[src/rtl/multicycle_control.sv]
// Multi-cycle MIPS control sequencer: Moore FSM driving datapath controls, with a
// retired-instruction counter and a sticky illegal-opcode flag. Define MC_CTRL_JUMP_EN for j.
module multicycle_control #(
  parameter int unsigned CNT_W = 32
) (
  input  logic             CLK,
  input  logic             RESET,
  input  logic             Run,
  input  logic [5:0]       Opcode,
  input  logic             Zero,
  input  logic             MemReady,
  output logic             PCWrite,
  output logic             PCWriteCond,
  output logic             IorD,
  output logic             MemRead,
  output logic             MemWrite,
  output logic             IRWrite,
  output logic             MemtoReg,
  output logic             ALUSrcA,
  output logic             RegWrite,
  output logic             RegDst,
  output logic [1:0]       PCSource,
  output logic [1:0]       ALUOp,
  output logic [1:0]       ALUSrcB,
  output logic [3:0]       State,
  output logic             IllegalOp,
  output logic [CNT_W-1:0] InstRetired
);

  typedef enum logic [3:0] {
    StIdle      = 4'd0,
    StFetch     = 4'd1,
    StDecode    = 4'd2,
    StMemAddr   = 4'd3,
    StMemRead   = 4'd4,
    StMemWb     = 4'd5,
    StMemWrite  = 4'd6,
    StRExec     = 4'd7,
    StRWb       = 4'd8,
    StBranch    = 4'd9,
    StAddiExec  = 4'd10,
    StAddiWb    = 4'd11,
`ifdef MC_CTRL_JUMP_EN
    StJump      = 4'd12,
`endif
    StTrap      = 4'd15
  } state_e;

  state_e           state_q, state_d;
  logic             illegal_q;
  logic [CNT_W-1:0] retired_q;
  logic             retire;

  // The branch PC update is gated by Zero outside this block.
  logic unused_zero;
  assign unused_zero = Zero;

  always_comb begin
    state_d = state_q;
    retire  = 1'b0;
    case (state_q)
      StIdle:     if (Run) state_d = StFetch;
      StFetch:    if (MemReady) state_d = StDecode;
      StDecode: begin
        case (Opcode)
          6'd0:         state_d = StRExec;
          6'd35, 6'd43: state_d = StMemAddr;
          6'd4:         state_d = StBranch;
          6'd8:         state_d = StAddiExec;
`ifdef MC_CTRL_JUMP_EN
          6'd2:         state_d = StJump;
`endif
          default:      state_d = StTrap;
        endcase
      end
      StMemAddr:  state_d = (Opcode == 6'd35) ? StMemRead : StMemWrite;
      StMemRead:  if (MemReady) state_d = StMemWb;
      StMemWrite: retire = MemReady;
      StRExec:    state_d = StRWb;
      StAddiExec: state_d = StAddiWb;
`ifdef MC_CTRL_JUMP_EN
      StJump:     retire = 1'b1;
`endif
      StMemWb, StRWb, StBranch, StAddiWb: retire = 1'b1;
      StTrap:     state_d = StTrap;
      default:    state_d = StIdle;
    endcase
    if (retire) state_d = Run ? StFetch : StIdle;
  end

  always_ff @(posedge CLK or negedge RESET) begin
    if (!RESET) begin
      state_q   <= StIdle;
      illegal_q <= 1'b0;
      retired_q <= '0;
    end else begin
      state_q <= state_d;
      if (state_d == StTrap) illegal_q <= 1'b1;
      if (retire) retired_q <= retired_q + CNT_W'(1);
    end
  end

  always_comb begin
    PCWrite     = 1'b0;
    PCWriteCond = 1'b0;
    IorD        = 1'b0;
    MemRead     = 1'b0;
    MemWrite    = 1'b0;
    IRWrite     = 1'b0;
    MemtoReg    = 1'b0;
    ALUSrcA     = 1'b0;
    RegWrite    = 1'b0;
    RegDst      = 1'b0;
    PCSource    = 2'b00;
    ALUOp       = 2'b00;
    ALUSrcB     = 2'b00;
    case (state_q)
      StFetch: begin
        MemRead = 1'b1;
        ALUSrcB = 2'b01;
        PCWrite = MemReady;
        IRWrite = MemReady;
      end
      StDecode:   ALUSrcB = 2'b11;
      StMemAddr, StAddiExec: begin
        ALUSrcA = 1'b1;
        ALUSrcB = 2'b10;
      end
      StMemRead: begin
        MemRead = 1'b1;
        IorD    = 1'b1;
      end
      StMemWb: begin
        RegWrite = 1'b1;
        MemtoReg = 1'b1;
      end
      StMemWrite: begin
        MemWrite = 1'b1;
        IorD     = 1'b1;
      end
      StRExec: begin
        ALUSrcA = 1'b1;
        ALUOp   = 2'b10;
      end
      StRWb: begin
        RegWrite = 1'b1;
        RegDst   = 1'b1;
      end
      StBranch: begin
        ALUSrcA     = 1'b1;
        ALUOp       = 2'b01;
        PCWriteCond = 1'b1;
        PCSource    = 2'b01;
      end
      StAddiWb:   RegWrite = 1'b1;
`ifdef MC_CTRL_JUMP_EN
      StJump: begin
        PCWrite  = 1'b1;
        PCSource = 2'b10;
      end
`endif
      default: ;
    endcase
  end

  assign State       = state_q;
  assign IllegalOp   = illegal_q;
  assign InstRetired = retired_q;

endmodule

[config.mk]
export PLATFORM = ihp-sg13g2
export DESIGN_NAME = multicycle_control
export DESIGN_NICKNAME = d
export VERILOG_FILES = /design/src/rtl/multicycle_control.sv
export SDC_FILE = /design/constraint.sdc
export NUM_CORES = 1
export LEC_CHECK = 0
export BUFFER_PORTS_ARGS = -buffer_cell sg13g2_buf_2
export CORE_ASPECT_RATIO = 0.9
export CORE_MARGIN = 20
export CORE_UTILIZATION = 47
export DETAILED_ROUTE_END_ITERATION = 12
export PLACE_DENSITY = 0.88
export SLEW_MARGIN = 10
export SYNTH_ARGS = -nofsm -noshare
export SYNTH_HDL_FRONTEND = slang
export SYNTH_SLANG_ARGS = --single-unit
[constraint.sdc]
create_clock -name CLK -period 1.2 [get_ports CLK]
set_clock_uncertainty 0.15 [all_clocks]
set_input_delay 0.18 -clock CLK [delete_from_list [all_inputs] [get_ports CLK]]
set_output_delay 0.18 -clock CLK [all_outputs]
set_load 0.02 [all_outputs]
### Yosys cells after proc, flatten, opt, wreduce, memory -nomap -nowiden

Index checks and enable logic that the tools add are counted.
W data, S select, Z words.

* multiplexer cells: 21
* reduce and logical (&&, ||, !) cells: 10
* $add $sub $neg: 1
* equal/unequal tests: 17

Operator list (count)
* $pmux W4 S9: 1
* $add A32 B1 Y32 const B: 1
* $eq A4 B4 Y1 const B: 6
* $eq A4 B3 Y1 const B: 4
* $mux W4: 4
* $pmux W4 S4: 1
* $eq A6 B6 Y1 const B: 2
* $mux W1: 11
* $eq A4 B2 Y1 const B: 2
* $reduce_or A2 Y1: 4
* $reduce_or A4 Y1: 2
* $eq A6 B3 Y1 const B: 1
* $eq A6 B4 Y1 const B: 1
* $logic_not A6 Y1: 1
* $pmux W2 S3: 1
* $reduce_or A5 Y1: 1
* $eq A4 B1 Y1 const B: 1
* $logic_not A4 Y1: 1
* $pmux W2 S2: 1
* $reduce_or A3 Y1: 1
* $mux W2: 1
* $pmux W1 S2: 1

* input port bits: 11
* word-level logic and storage cells: 52
* flip-flop bits (word level): 37

### Longest topological paths before layout

Gate-level depths: netlist (run 1).

* word-level depth: 6
* gate-level depth with buffers: 7
* depth with buffers taken out: 6

### Least setup slack after synthesis (run 1)

OpenSTA, ideal clock, no wires.

* kind: reg-to-reg
* from: register retired_q[14] (netlist: InstRetired[14])
* to: register retired_q[25] (netlist: InstRetired[25])
* slack: -0.203 ns
* arrival: 1.128 ns
* setup time: 0.125 ns
* required time: 0.925 ns
* clock period less this slack: 1.403 ns
* stages on the path, launching flop included: 8
* cell sequence: dfrbpq_1 nand3_1 nor2_2 nand4_1 or4_1 buf_4 nand2b_1 xnor2_1

* cells in the longest elaborated chain, start to end: 1

RTL lines
* from (decl): line 51 `logic [CNT_W-1:0] retired_q;`
* from (signal assigned): line 99 `if (retire) retired_q <= retired_q + CNT_W'(1);`
* $add A32 B1 Y32: line 99

Every way passes these cells.
A chain may end at the register's enable or synchronous reset.

### Worst setup path in the final report (run 1)

* from: register state_q[0] (netlist: State[0])
* to: register retired_q[25] (netlist: InstRetired[25])

* cells in the longest elaborated chain, start to end: 3
* elaborated cells between the ends (all ways): 7
* those cells by class: 5 x eq/ne; 1 x mux; 1 x reduce/logical

RTL lines
* from (decl): line 49 `state_e state_q, state_d;`
* from (signal assigned): line 93 `state_q <= StIdle;`
* from (signal assigned): line 97 `state_q <= state_d;`
* $eq A4 B4 Y1 / $eq A4 B3 Y1 (equally long branches): line 61 `case (state_q)`
* $reduce_or A4 Y1
* $pmux W1 S2 (*): line 61

Every way passes the cells marked *; elsewhere a longest branch is shown, timed or not.

==> results of run 1 <==
power groups by stage:
stage | Combinational [W] | Sequential (W) | Clock, W
detailed placement | 0.00128 | 0.00194 | 0
global placement | 0.00124 | 0.00193 | 0
CTS | 0.00149 | 0.00192 | 0.000609
finish | 0.00168 | 0.00193 | 0.000609
global route | 0.00178 | 0.00194 | 0.000663
floorplan | 0.000632 | 0.00207 | 0
cells by family (layout without fill, tap and decap cells):
family	count (synthesis)	in the layout
and+or+nand+nor	101	101
DFF	37	37
xor gates and xnor gates	33	33
buffers and inverters	20	176
AOI/OAI and AO/OA	17	17
other	1	1
muxes	1	1
synth_stat cells (3+ instances only):
master	n	area share [%]
sg13g2_and3_1	3	1.1
sg13g2_buf_1	8	1.6
sg13g2_xor2_1	9	3.6
sg13g2_nor2_1	16	3.2
sg13g2_nor3_1	8	2.0
sg13g2_nand4_1	7	2.1
sg13g2_inv_1	11	1.7
sg13g2_nand3_1	13	3.3
sg13g2_a21oi_1	3	0.76
sg13g2_a21o_1	4	1.4
sg13g2_o21ai_1	6	1.5
sg13g2_nand2b_1	8	2.0
sg13g2_and2_1	9	2.3
sg13g2_nor2b_1	6	1.5
sg13g2_nand2_1	13	2.6
sg13g2_or2_1	3	0.76
sg13g2_dfrbpq_1	37	50
sg13g2_xnor2_1	24	9.7
layer usage:
layer   wire (µm)  up-vias  GRT usage (%)
Metal5          0        -              0
Metal1          -     1034              -
Metal2       5570     1004           20.0
Metal3       3690      105           10.1
Metal4        624        0          0.114
flip-flops by register name (all words and copies together) (netlist names):
signal / flops
State: 4
InstRetired: 32
IllegalOp: 1
metrics by stage:
| step | power, W | cells | hold WS (ns) |
|---|---|---|---|
| 2_1_floorplan | 0.00270 | 210 | 0.127 |
| 3_3_place_gp | 0.00318 | 325 | 0.122 |
| 3_5_place_dp | 0.00322 | 325 | 0.124 |
| 4_1_cts | 0.00402 | 355 | 0.0359 |
| 5_1_grt | 0.00438 | 366 | 0.0368 |
| 6_report | 0.00421 | 366 | 0.0420 |
cell type report:
cell class,instances,area share [%]
tie cells,1,0.139
repair buffers,150,26.1
inverters,11,1.18
clock inverters,3,0.313
clock buffers,12,2.92
flip-flops and latches,37,35.2
multi-input cells,152,34.2
what timing repair did:
item | CTS | global route
endpoints found under the setup margin | 48 | 51
endpoints found under the hold margin | 0 | 0
hold buffers | 0 | 0
pin swaps | 22 | 14
setup buffers | 16 | 15
gates resized for setup | 36 | 20
worst min-delay path by stage:
stage	to	slack (ns)	cells after the start	start
after floorplan	IllegalOp	0.13	0	RESET
after global placement	InstRetired[31]	0.12	1	InstRetired[31]
after detailed placement	IllegalOp	0.12	1	IllegalOp
after CTS	InstRetired[26]	0.04	1	RESET
after global routing	InstRetired[26]	0.04	1	RESET
final	InstRetired[26]	0.04	1	RESET
==> impl_summary.md, run 1 <==
Critical path
The critical path contains buffers and inverters numbering 2 combined. The number of cells on the worst reg-to-reg path is 8. The worst setup path is captured at a register. The slowest stage of the critical path is the sg13g2_dfrbpq_2 cell.

The startpoint class of the critical path is a register. At the worst endpoint, the arrival time is 1.43 ns. For flop-to-flop paths, the worst setup slack is -0.27 ns. The critical path start-end classification is reg2reg.

The kind of cell adding the most delay to the critical path is simple AND/OR/NAND/NOR gates. The critical path runs through a total of 8 cells. For the worst setup path, the data required time is 1.16 ns. The end of the critical path is InstRetired[25]. In this design, the stage delay of the slowest critical-path cell is 0.20 ns. The maximum fanout count along the critical path is 8. The most critical setup path has its startpoint at State[0].

The startpoint of the lowest-slack register-to-register path is State[0]. The capture point of the worst reg-to-reg path is InstRetired[25]. The signal on the critical path passes through nand3b_1, a21o_1, a21o_2, buf_1, or4_1, buf_4, nand2b_1, xnor2_1.

Finish
The final non-filler cell area is 0.00522 mm². The library cells used most frequently in the layout, excluding fill and tap cells, are sg13g2_buf_1, sg13g2_buf_2, sg13g2_dfrbpq_1, sg13g2_xnor2_1. The fraction of layout cells with a size suffix above 1 is 37.7%. For this run, the share of the core covered by cells in the final layout is 71.8%. Counting the fill cells in the layout gives 312. The post-synthesis to final-layout area growth is 44.9%. The number of antenna diodes in the final layout is 0. The multi-input combinational cells in the finished layout cover a total of 0.00178 mm².

The most frequent standard cell in the layout excluding fill and tap cells is sg13g2_buf_1. The number of nets in the layout is 373. The footprint of the flip-flops and latches is 0.00184 mm².

Global route
The via count of the first global-routing pass is 2041. The wire length of the first global-routing pass is 13300 µm. The remaining global-route overflow is 0. The initial antenna violation count is 0. The largest net degree at the start of global routing is 9. Global routing used 7.23% of the available tracks.

Yosys
The simple-gate area share of the yosys netlist is 26.8%. The count of distinct cell types in the synthesized netlist is 33. The XOR/XNOR share of the synthesized area is 13.3%. The register area share after synthesis is 50.3%. For this run, the number of Yosys warnings is 1. The most used flip-flop cell after synthesis is sg13g2_dfrbpq_1. Counting every instance in the synthesized netlist gives 210.

By area, the combinational part of the netlist is dominated by simple AND/OR/NAND/NOR gates. Measured against the total synthesized area, the mux share comes to 0.504%. In this run, synthesis produced a sequential element count of 37. In this run the cell area of the synthesized design comes to 0.00360 mm².

The mean cell area of the mapped netlist is 17.2 µm². The number of nets handed over by synthesis was 221. The compound-gate portion of the synthesized area is 5.19%.

Routing
The total iterations of the first detailed-routing run is 4. After the first detailed-routing iteration, the DRC count stood at 111. For this run, design rule violations remaining after detail routing come to 0. The via count is 2143. Once detail routing completed, the nets flagged for antenna violations numbered 0. The average via count per standard cell is 5.86. The wire length reported by the detailed router is 9880 µm.

The mean routed wirelength per cell is 27.0 µm.

Placement
The number of buffer cells added on primary ports is 61. Detailed placement finished with a half-perimeter wire length of 6340 µm. The congestion estimate from routability-driven global placement came to 0.509. The placed instance area is 0.00459 mm². The pre-CTS setup slack is -0.245 ns.

Power
Summed over all nets, the switching power comes to 0.00127 W. Registers are responsible for 45.8% of the overall power. IR analysis of the VDD net gives a maximum drop of 6380 µV. The cell leakage power is 171 nW. Dividing total power by cell area gives a power density of 807 mW/mm². The internal power is 0.00294 W. Of the total power, the clock network draws 14.5%. The part of the total power dissipated in combinational logic is 39.8%. The switching part of the total power is 30.1%.

Clocking
The clock passes through at most 2 buffers. The clock sink count is 37. The H-tree was split into 3 levels. The library cell used as clock root buffer is sg13g2_buf_4. Clock-pin slew was measured on the worst setup and hold paths at 0.05 ns.

TritonCTS built the clock tree. The later pin in the worst-skew pair is clocked with a latency of 0.23 ns. Clock tree synthesis inserted a total of 9 buffers.

Timing
Static timing analysis puts the maximum clock frequency at 682 MHz. Setup repair after global routing could not meet its margin everywhere. Setup violations remaining at the end of the flow were counted as 46. The number of hold-slack violations in the final timing report was 0. After layout, the worst path uses 122% of the clock period. Headroom to the max-slew limit came out at 90.1%.

The final critical-path required period is 1.47 ns. The max-fanout violation count is 0. The max-slew violation count is 0. The total negative slack is -6.54 ns. At the pin with the least slew margin, the transition time is 0.248 ns. The final worst slack is -0.267 ns.

Die
The floorplan has 21 rows. During I/O placement, the number of pins put on the boundary was 64. The area inside the core boundary is 0.00728 mm².

The die covers 0.0163 mm². The horizontal die dimension is 132 µm. Once the floorplan was initialized, standard cells occupied 49.5% of the core. The number of tapcells is 0. The overall die height is 123 µm.

Status
The run finished, with violations left. The final reports fail on setup timing.

Flow run
Across the run, the number of max-cap violations was 0.

Hold path
The kind of path behind the tightest hold check is in2async.
Note: power is estimated with default switching activity, not from simulation.
==> inputs of run 2 (changes only) <==
==> constraint.sdc (replaced) <==
create_clock -name CLK -period 1.2 [get_ports CLK]
set_clock_uncertainty 0.15 [all_clocks]
set_input_delay 0.36 -clock CLK [delete_from_list [all_inputs] [get_ports CLK]]
set_output_delay 0.36 -clock CLK [all_outputs]
set_load 0.02 [all_outputs]
==> run 2 against run 1 <==
Compared with the run above: the run still ends with setup timing unresolved; first-iteration DRC count up 91%; global-route usage grew 1.9 points; critical path depth fell by 2; register-to-register slack worse by 0.07 ns; hold slack gained 0.10 ns; power is 18% higher; non-clock buffer count is 28 higher; largest power group is now combinational logic; critical path type is now reg2out; via count increased by 14%; count of clock-buffer cells in the layout up 1; final cell count up 7.9%; cell area is 14% higher; die area did not move.
==> impl_summary.md, run 2 (synthesis gave the netlist of run 1 again) <==
Critical path
The critical path start-end classification is reg2out. The setup slack on the worst flop-to-flop path is -0.34 ns (-0.07 ns). STA classifies the critical path endpoint as an output port. The endpoint required time on the critical path is 0.69 ns (-0.47 ns). The maximum fanout count along the critical path is 4 (-4).

The worst endpoint data arrival time is 1.08 ns (-0.35 ns). The worst setup path is launched from a register.

Finish
The end-of-flow core utilization is 81.8% (+10 points). The number of antenna repair diodes is 0 (unchanged). The number of flip-flops under the largest register name is 32 (unchanged).

The number of nets in the layout is 401 (+7.5%). The number of non-filler instances in the completed layout is 395 (+7.9%). The fraction of layout cells with a size suffix above 1 came to 43.8% (+6.1 points). The post-synthesis to final-layout area growth is 65.2%. Leaving out fill and tap cells, the most frequent cell in the layout is sg13g2_buf_2.

In the layout the commonest cells are sg13g2_buf_2, sg13g2_buf_1, sg13g2_buf_8.

Clocking
The latest clock arrival within the worst-skew pair came to 0.24 ns (about the same). CTS placed an instance of sg13g2_buf_4 at the clock tree root. The clock slew seen by the registers of the worst setup and hold paths came to 0.05 ns (about the same).

The total of hold buffers inserted after clock tree synthesis came to 0 (unchanged). The H-tree depth is 3 (unchanged). The clock sink count is 37 (unchanged). The number of buffers on the longest clock path is 2 (unchanged). TritonCTS built the clock tree. The number of buffers created by CTS is 9 (unchanged).

Hold path
The kind of path behind the tightest hold check is reg2reg.

Timing
The transition time at the pin with the least slew margin is 0.233 ns (-0.0155 ns). The number of hold-slack violations in the final timing report was 0 (unchanged). The max-slew violation count was 0 (unchanged). The headroom to the max-slew limit was 90.7% (+0.62 points). The final worst slack is -0.386 ns (-0.119 ns). The maximum operating frequency was 630 MHz (-7.5%). The total negative slack is -12.42 ns (-5.88 ns). The final worst-path cycle share is 132% (+9.9 points).

The max-fanout violation count is 0 (unchanged). Setup repair after global routing could not meet its margin everywhere. The setup-violating endpoint count in the final report is 56 (+22%).

The final critical-path required period is 1.59 ns (+0.119 ns).

Die
The die footprint came to 0.0163 mm² (unchanged). The overall die height is 123 µm (unchanged). The number of top-level pins is 64 (unchanged). The number of rows created at floorplan is 21 (unchanged). The area inside the core boundary came to 0.00728 mm² (unchanged). The number of tapcells came to 0 (unchanged). The horizontal die dimension is 132 µm (unchanged).

The starting utilization of the core area was 49.5% (unchanged).

Power
The internal power is 0.00342 W (+16%). The cell leakage power is 152 nW (-11%). The proportion of power drawn by flip-flops and latches came to 39.3% (-6.5 points). The power dissipated by switching net loads was 0.00155 W (+22%). The part of the total power dissipated in combinational logic is 46.9% (+7.1 points). The power density of the placed cells is 835 mW/mm² (+3.4%). The power share of the clock group is 13.7% (-0.8 points). The worst vdd rail ir drop is 15800 µV (+150%). The switching part of the total power is 31.1% (+1.0 points).

Flow run
The max-capacitance violation count is 0 (unchanged).

Routing
The via count is 2441 (+14%). The residual DRC count is 0 (unchanged). The average via count per standard cell is 6.18 (+5.5%). The wire length reported by the detailed router was 12700 µm (+28%).

The mean routed wirelength per cell is 32.0 µm (+19%). The violation count after the first detailed-route iteration was 212 (+91%). The number of antenna-violating nets in the routed design was 0 (unchanged). The total iterations of the first detailed-routing run is 4 (unchanged).

Global route
The remaining global-route overflow is 0 (unchanged). The global routing usage summed across all routing layers came to 9.15% (+1.9 points). The via count of the first global-routing pass is 2316 (+13%). The initial antenna violation count is 0 (unchanged). The wire length of the first global-routing pass is 16400 µm (+23%).

The largest net degree at the start of global routing came to 9 (unchanged).

Placement
The routability congestion estimate from global placement is 0.485 (-4.7%). The number of cells after detailed placement is 341 (+4.9%). The HPWL after detailed placement is 6660 µm (+4.9%). The number of buffer cells added on primary ports was 61 (unchanged). The pre-CTS setup slack came to -0.337 ns (-0.0923 ns).

Status
The run finished, with violations left. The final reports fail on setup timing.
run 2: cell count changes in the layout (fill, tap and decap cells not counted), moves of 3 or more:
cell / before / now
sg13g2_buf_8: 9 / 32
sg13g2_buf_1: 76 / 70
sg13g2_nor2_1: 9 / 5
sg13g2_dfrbpq_1: 24 / 28
sg13g2_buf_16: 0 / 3
sg13g2_nor2_2: 9 / 13
sg13g2_buf_2: 67 / 75
sg13g2_dfrbpq_2: 13 / 9
run 2: final cells by class:
type / count / area [µm²]
multi-input cells: 152 / 1800
clock buffers: 13 / 160
flip-flops and latches: 37 / 1830
tie cells: 1 / 7.26
repair buffers: 178 / 2080
fillers: 233 / 1320
clock inverters: 3 / 16.3
inverters: 11 / 61.7
run 2: final timing paths:
path	startpoint	endpoint	cells past startpoint
worst max-delay path	State[1]	ALUSrcA	6
worst min-delay path	IllegalOp	IllegalOp	1
worst max register to register	State[1]	InstRetired[17]	8
worst min register to register	IllegalOp	IllegalOp	1
max in group asynchronous	RESET	InstRetired[18]	3
min in group asynchronous	RESET	InstRetired[23]	1
run 2: stage by stage:
| step | total power [W] | instance area (µm²) | hold slack [ns] |
|---|---|---|---|
| global route | 0.00513 | 5950 | 0.158 |
| finish | 0.00497 | 5950 | 0.146 |
| CTS | 0.00438 | 5520 | 0.135 |
| floorplan | 0.00276 | 3680 | 0.170 |
| global placement | 0.00323 | 4760 | 0.121 |
| detailed placement | 0.00329 | 4760 | 0.122 |
run 2: critical path, cell delays in order (launching register included):
cell and delay (ns):
sg13g2_dfrbpq_2 0.21, sg13g2_buf_2 0.09, sg13g2_nand2b_1 0.09, sg13g2_buf_2 0.10, sg13g2_and2_2 0.10, sg13g2_o21ai_1 0.12
sg13g2_buf_2 0.13
run 2: repair_timing:
item                                    in CTS  in global routing
resized for setup                           63                 58
pin swaps                                   25                 23
setup buffers                               30                 16
hold endpoints to repair                     0                  0
endpoints found under the setup margin      53                 69
run 2: power by group through the flow:
stage | sequential (W) | clock (W) | combinational [W]
after floorplan | 0.00206 | 0 | 0.000699
after global placement | 0.00192 | 0 | 0.00131
after detailed placement | 0.00193 | 0 | 0.00136
after CTS | 0.00192 | 0.000622 | 0.00183
after global routing | 0.00196 | 0.000727 | 0.00245
final | 0.00195 | 0.000683 | 0.00233
run 2: per-layer routing:
| metal | track usage, % | wire, µm | vias up |
|---|---|---|---|
| Metal1 | - | - | 1101 |
| Metal2 | 25.6 | 6790 | 1178 |
| Metal3 | 12.0 | 4660 | 162 |
| Metal4 | 0.712 | 1210 | 0 |
| Metal5 | 0 | 0 | - |
==> inputs of run 3 (changes only) <==
--- a/config.mk
+++ b/config.mk
@@ -6,11 +6,13 @@
 export NUM_CORES = 1
 export LEC_CHECK = 0
 export BUFFER_PORTS_ARGS = -buffer_cell sg13g2_buf_2
+export CELL_PAD_IN_SITES_DETAIL_PLACEMENT = 0
+export CELL_PAD_IN_SITES_GLOBAL_PLACEMENT = 2
 export CORE_ASPECT_RATIO = 0.9
 export CORE_MARGIN = 20
-export CORE_UTILIZATION = 47
+export CORE_UTILIZATION = 30
 export DETAILED_ROUTE_END_ITERATION = 12
-export PLACE_DENSITY = 0.88
+export PLACE_DENSITY = 0.87
 export SLEW_MARGIN = 10
 export SYNTH_ARGS = -nofsm -noshare
 export SYNTH_HDL_FRONTEND = slang
==> run 3 against run 2 <==
Compared with the run above: the run still ends with setup timing unresolved; final cell count increased by 0.51%; critical path type unchanged; first-iteration DRC count decreased by 45%; largest cell class unchanged; global-route usage decreased by 3.8 points; clock power decreased by 10%; cell area increased by 2.1%; utilization decreased by 28 points; fmax increased by 5.9%.
==> impl_summary.md, run 3 (synthesis gave the netlist of run 1 again) <==
Status
The run finished, with violations left. The checks that failed: setup timing.

Clocking
The number of buffers created by CTS is 9 (unchanged). The number of buffers on the longest clock path is 2 (unchanged). The library cell used as clock root buffer is sg13g2_buf_4. The latest clock arrival within the worst-skew pair came to 0.23 ns (about the same).

The clock slew seen by the registers of the worst setup and hold paths is 0.05 ns (about the same). The H-tree depth is 3 (unchanged). The clock sink count is 37 (unchanged). TritonCTS built the clock tree.

Critical path
The endpoint required time on the critical path is 0.69 ns (about the same). The maximum fanout count along the critical path is 4 (unchanged). The number of cells on the worst reg-to-reg path came to 9 (+1).

The worst path buffer plus inverter count was 4 (+1). Among the stages of the critical path, the cell type that occurs most often is sg13g2_buf_1. The critical path is of the reg2out type. The critical path capture point type is an output port. The worst setup path is launched from a register. In this run the critical register-to-register path is captured at InstRetired[16]. The setup slack on the worst flop-to-flop path was -0.18 ns (+0.16 ns).

The kind of cell adding the most delay to the critical path is buffers and inverters. The worst endpoint data arrival time is 0.99 ns (-0.09 ns). The startpoint of the lowest-slack register-to-register path is State[1]. Among all stages on the critical path, the largest delay is contributed by sg13g2_dfrbpq_2. The worst stage delay on the critical path is 0.20 ns (about the same). The critical path goes through buf_1, nand2b_1, buf_2, and2_2, buf_1, nor2_2, buf_8.

Finish
Leaving out fill and tap cells, the most frequent cells in the layout are sg13g2_buf_1, sg13g2_buf_2, sg13g2_dfrbpq_1, sg13g2_buf_8, sg13g2_xnor2_1. The fraction of layout cells with a size suffix above 1 is 41.6% (-2.2 points). The number of flip-flops under the largest register name is 32 (unchanged). The number of nets in the layout is 403 (+0.50%).

Leaving out fill and tap cells, the most frequent cell in the layout is sg13g2_buf_1. From synthesis to final layout, the design area changed by 68.7%. The number of non-filler instances in the completed layout is 397 (+0.51%). The number of antenna repair diodes is 0 (unchanged).

Global route
The remaining global-route overflow is 0 (unchanged). The global routing usage summed across all routing layers is 5.38% (-3.8 points). The initial antenna violation count is 0 (unchanged). The wire length of the first global-routing pass came to 13100 µm (-20%). The largest net degree at the start of global routing is 9 (unchanged). The via count of the first global-routing pass is 2079 (-10%).

Power
The worst vdd rail ir drop is 9790 µV (-38%). The power density of the placed cells is 824 mW/mm² (-1.2%). The total power draw was 0.00501 W (+0.87%).

The cell leakage power is 382 nW (+150%).

Hold path
The worst hold path stage count is 1 (unchanged). The origin of the worst min-delay path is InstRetired[31]. The endpoint of the worst hold path is InstRetired[31]. The path class of the tightest hold or removal check is reg2reg.

Timing
The final worst-path cycle share was 125% (-7.4 points). The setup-violating endpoint count in the final report came to 51 (-8.9%). The transition time at the pin with the least slew margin is 0.224 ns (-0.00844 ns).

The max-slew violation count is 0 (unchanged). The number of hold-slack violations in the final timing report was 0 (unchanged). The maximum operating frequency is 668 MHz (+5.9%). Setup repair after global routing could not meet its margin everywhere.

The total negative slack came to -7.47 ns (+4.95 ns). The final worst slack was -0.297 ns (+0.0887 ns). The max-fanout violation count is 0 (unchanged). The final hold slack is 0.138 ns (-0.00810 ns). The headroom to the max-slew limit is 91.1% (+0.34 points). The final critical-path required period is 1.50 ns (-0.0887 ns).

Die
The number of tapcells came to 0 (unchanged). The horizontal die dimension was 156 µm (+18%). The number of rows created at floorplan is 26 (+24%).

The area inside the core boundary is 0.0113 mm² (+56%). The starting utilization of the core area was 31.8% (-18 points). The overall die height is 144 µm (+17%). The number of top-level pins is 64 (unchanged). The die footprint is 0.0224 mm² (+38%).

Placement
The HPWL after detailed placement was 6520 µm (-2.0%). The number of buffer cells added on primary ports is 61 (unchanged). The number of cells after detailed placement came to 348 (+2.1%). The pre-CTS setup slack is -0.365 ns (-0.0277 ns). The routability congestion estimate from global placement came to 0.513 (+5.9%).

Routing
The via count is 2005 (-18%). The total iterations of the first detailed-routing run is 4 (unchanged). The wire length reported by the detailed router is 8960 µm (-29%). The violation count after the first detailed-route iteration was 117 (-45%).

The mean routed wirelength per cell is 22.6 µm (-30%). The number of antenna-violating nets in the routed design was 0 (unchanged). The average via count per standard cell is 5.05 (-18%). The residual DRC count was 0 (unchanged).

Flow run
The max-capacitance violation count is 0 (unchanged).
[run 3: timing repair]
| item | in CTS | in global routing |
|---|---|---|
| resized for setup | 68 | 50 |
| hold endpoints to repair | 0 | 0 |
| setup buffers | 27 | 13 |
| hold buffers | 0 | 0 |
| setup endpoints to repair | 51 | 69 |
| pin swaps | 37 | 24 |
[run 3: per-stage QoR]
step	util, %	area [µm²]
floorplan	-	3680
global placement	42.1	4760
detailed placement	42.1	4760
CTS	49.5	5610
global route	53.7	6080
finish	53.7	6080
[run 3: cell type report]
cell class	instances	area [µm²]
Clock buffer	13	160
Clock inverter	3	16.3
Fill cell	633	5240
Inverter	11	59.9
Multi-Input combinational cell	152	1800
Sequential cell	37	1820
Tie cell	1	7.26
Timing Repair Buffer	180	2210
[run 3: layer usage]
layer	GRT usage, %	vias up	wire length, µm
Metal1	-	1100	-
Metal2	14.5	882	5360
Metal3	7.96	23	3480
Metal4	0	0	126
Metal5	0	-	0
[run 3: how the worst max path moves through the flow]
| stage | startpoint | end | slack [ns] | cells after the start |
|---|---|---|---|---|
| final | State[1] | ALUSrcB[0] | -0.30 | 7 |
| after floorplan | MemReady | InstRetired[25] | -0.22 | 7 |
| after global placement | MemReady | InstRetired[31] | -0.33 | 8 |
| after detailed placement | MemReady | InstRetired[24] | -0.37 | 8 |
| after CTS | State[1] | ALUSrcA | -0.28 | 6 |
| after global routing | State[1] | ALUSrcA | -0.39 | 7 |
[run 3: power by group]
part	internal (W)	switching, W
logic	0.00146	0.00101
registers	0.00185	0.0000710
clock network	0.000319	0.000292
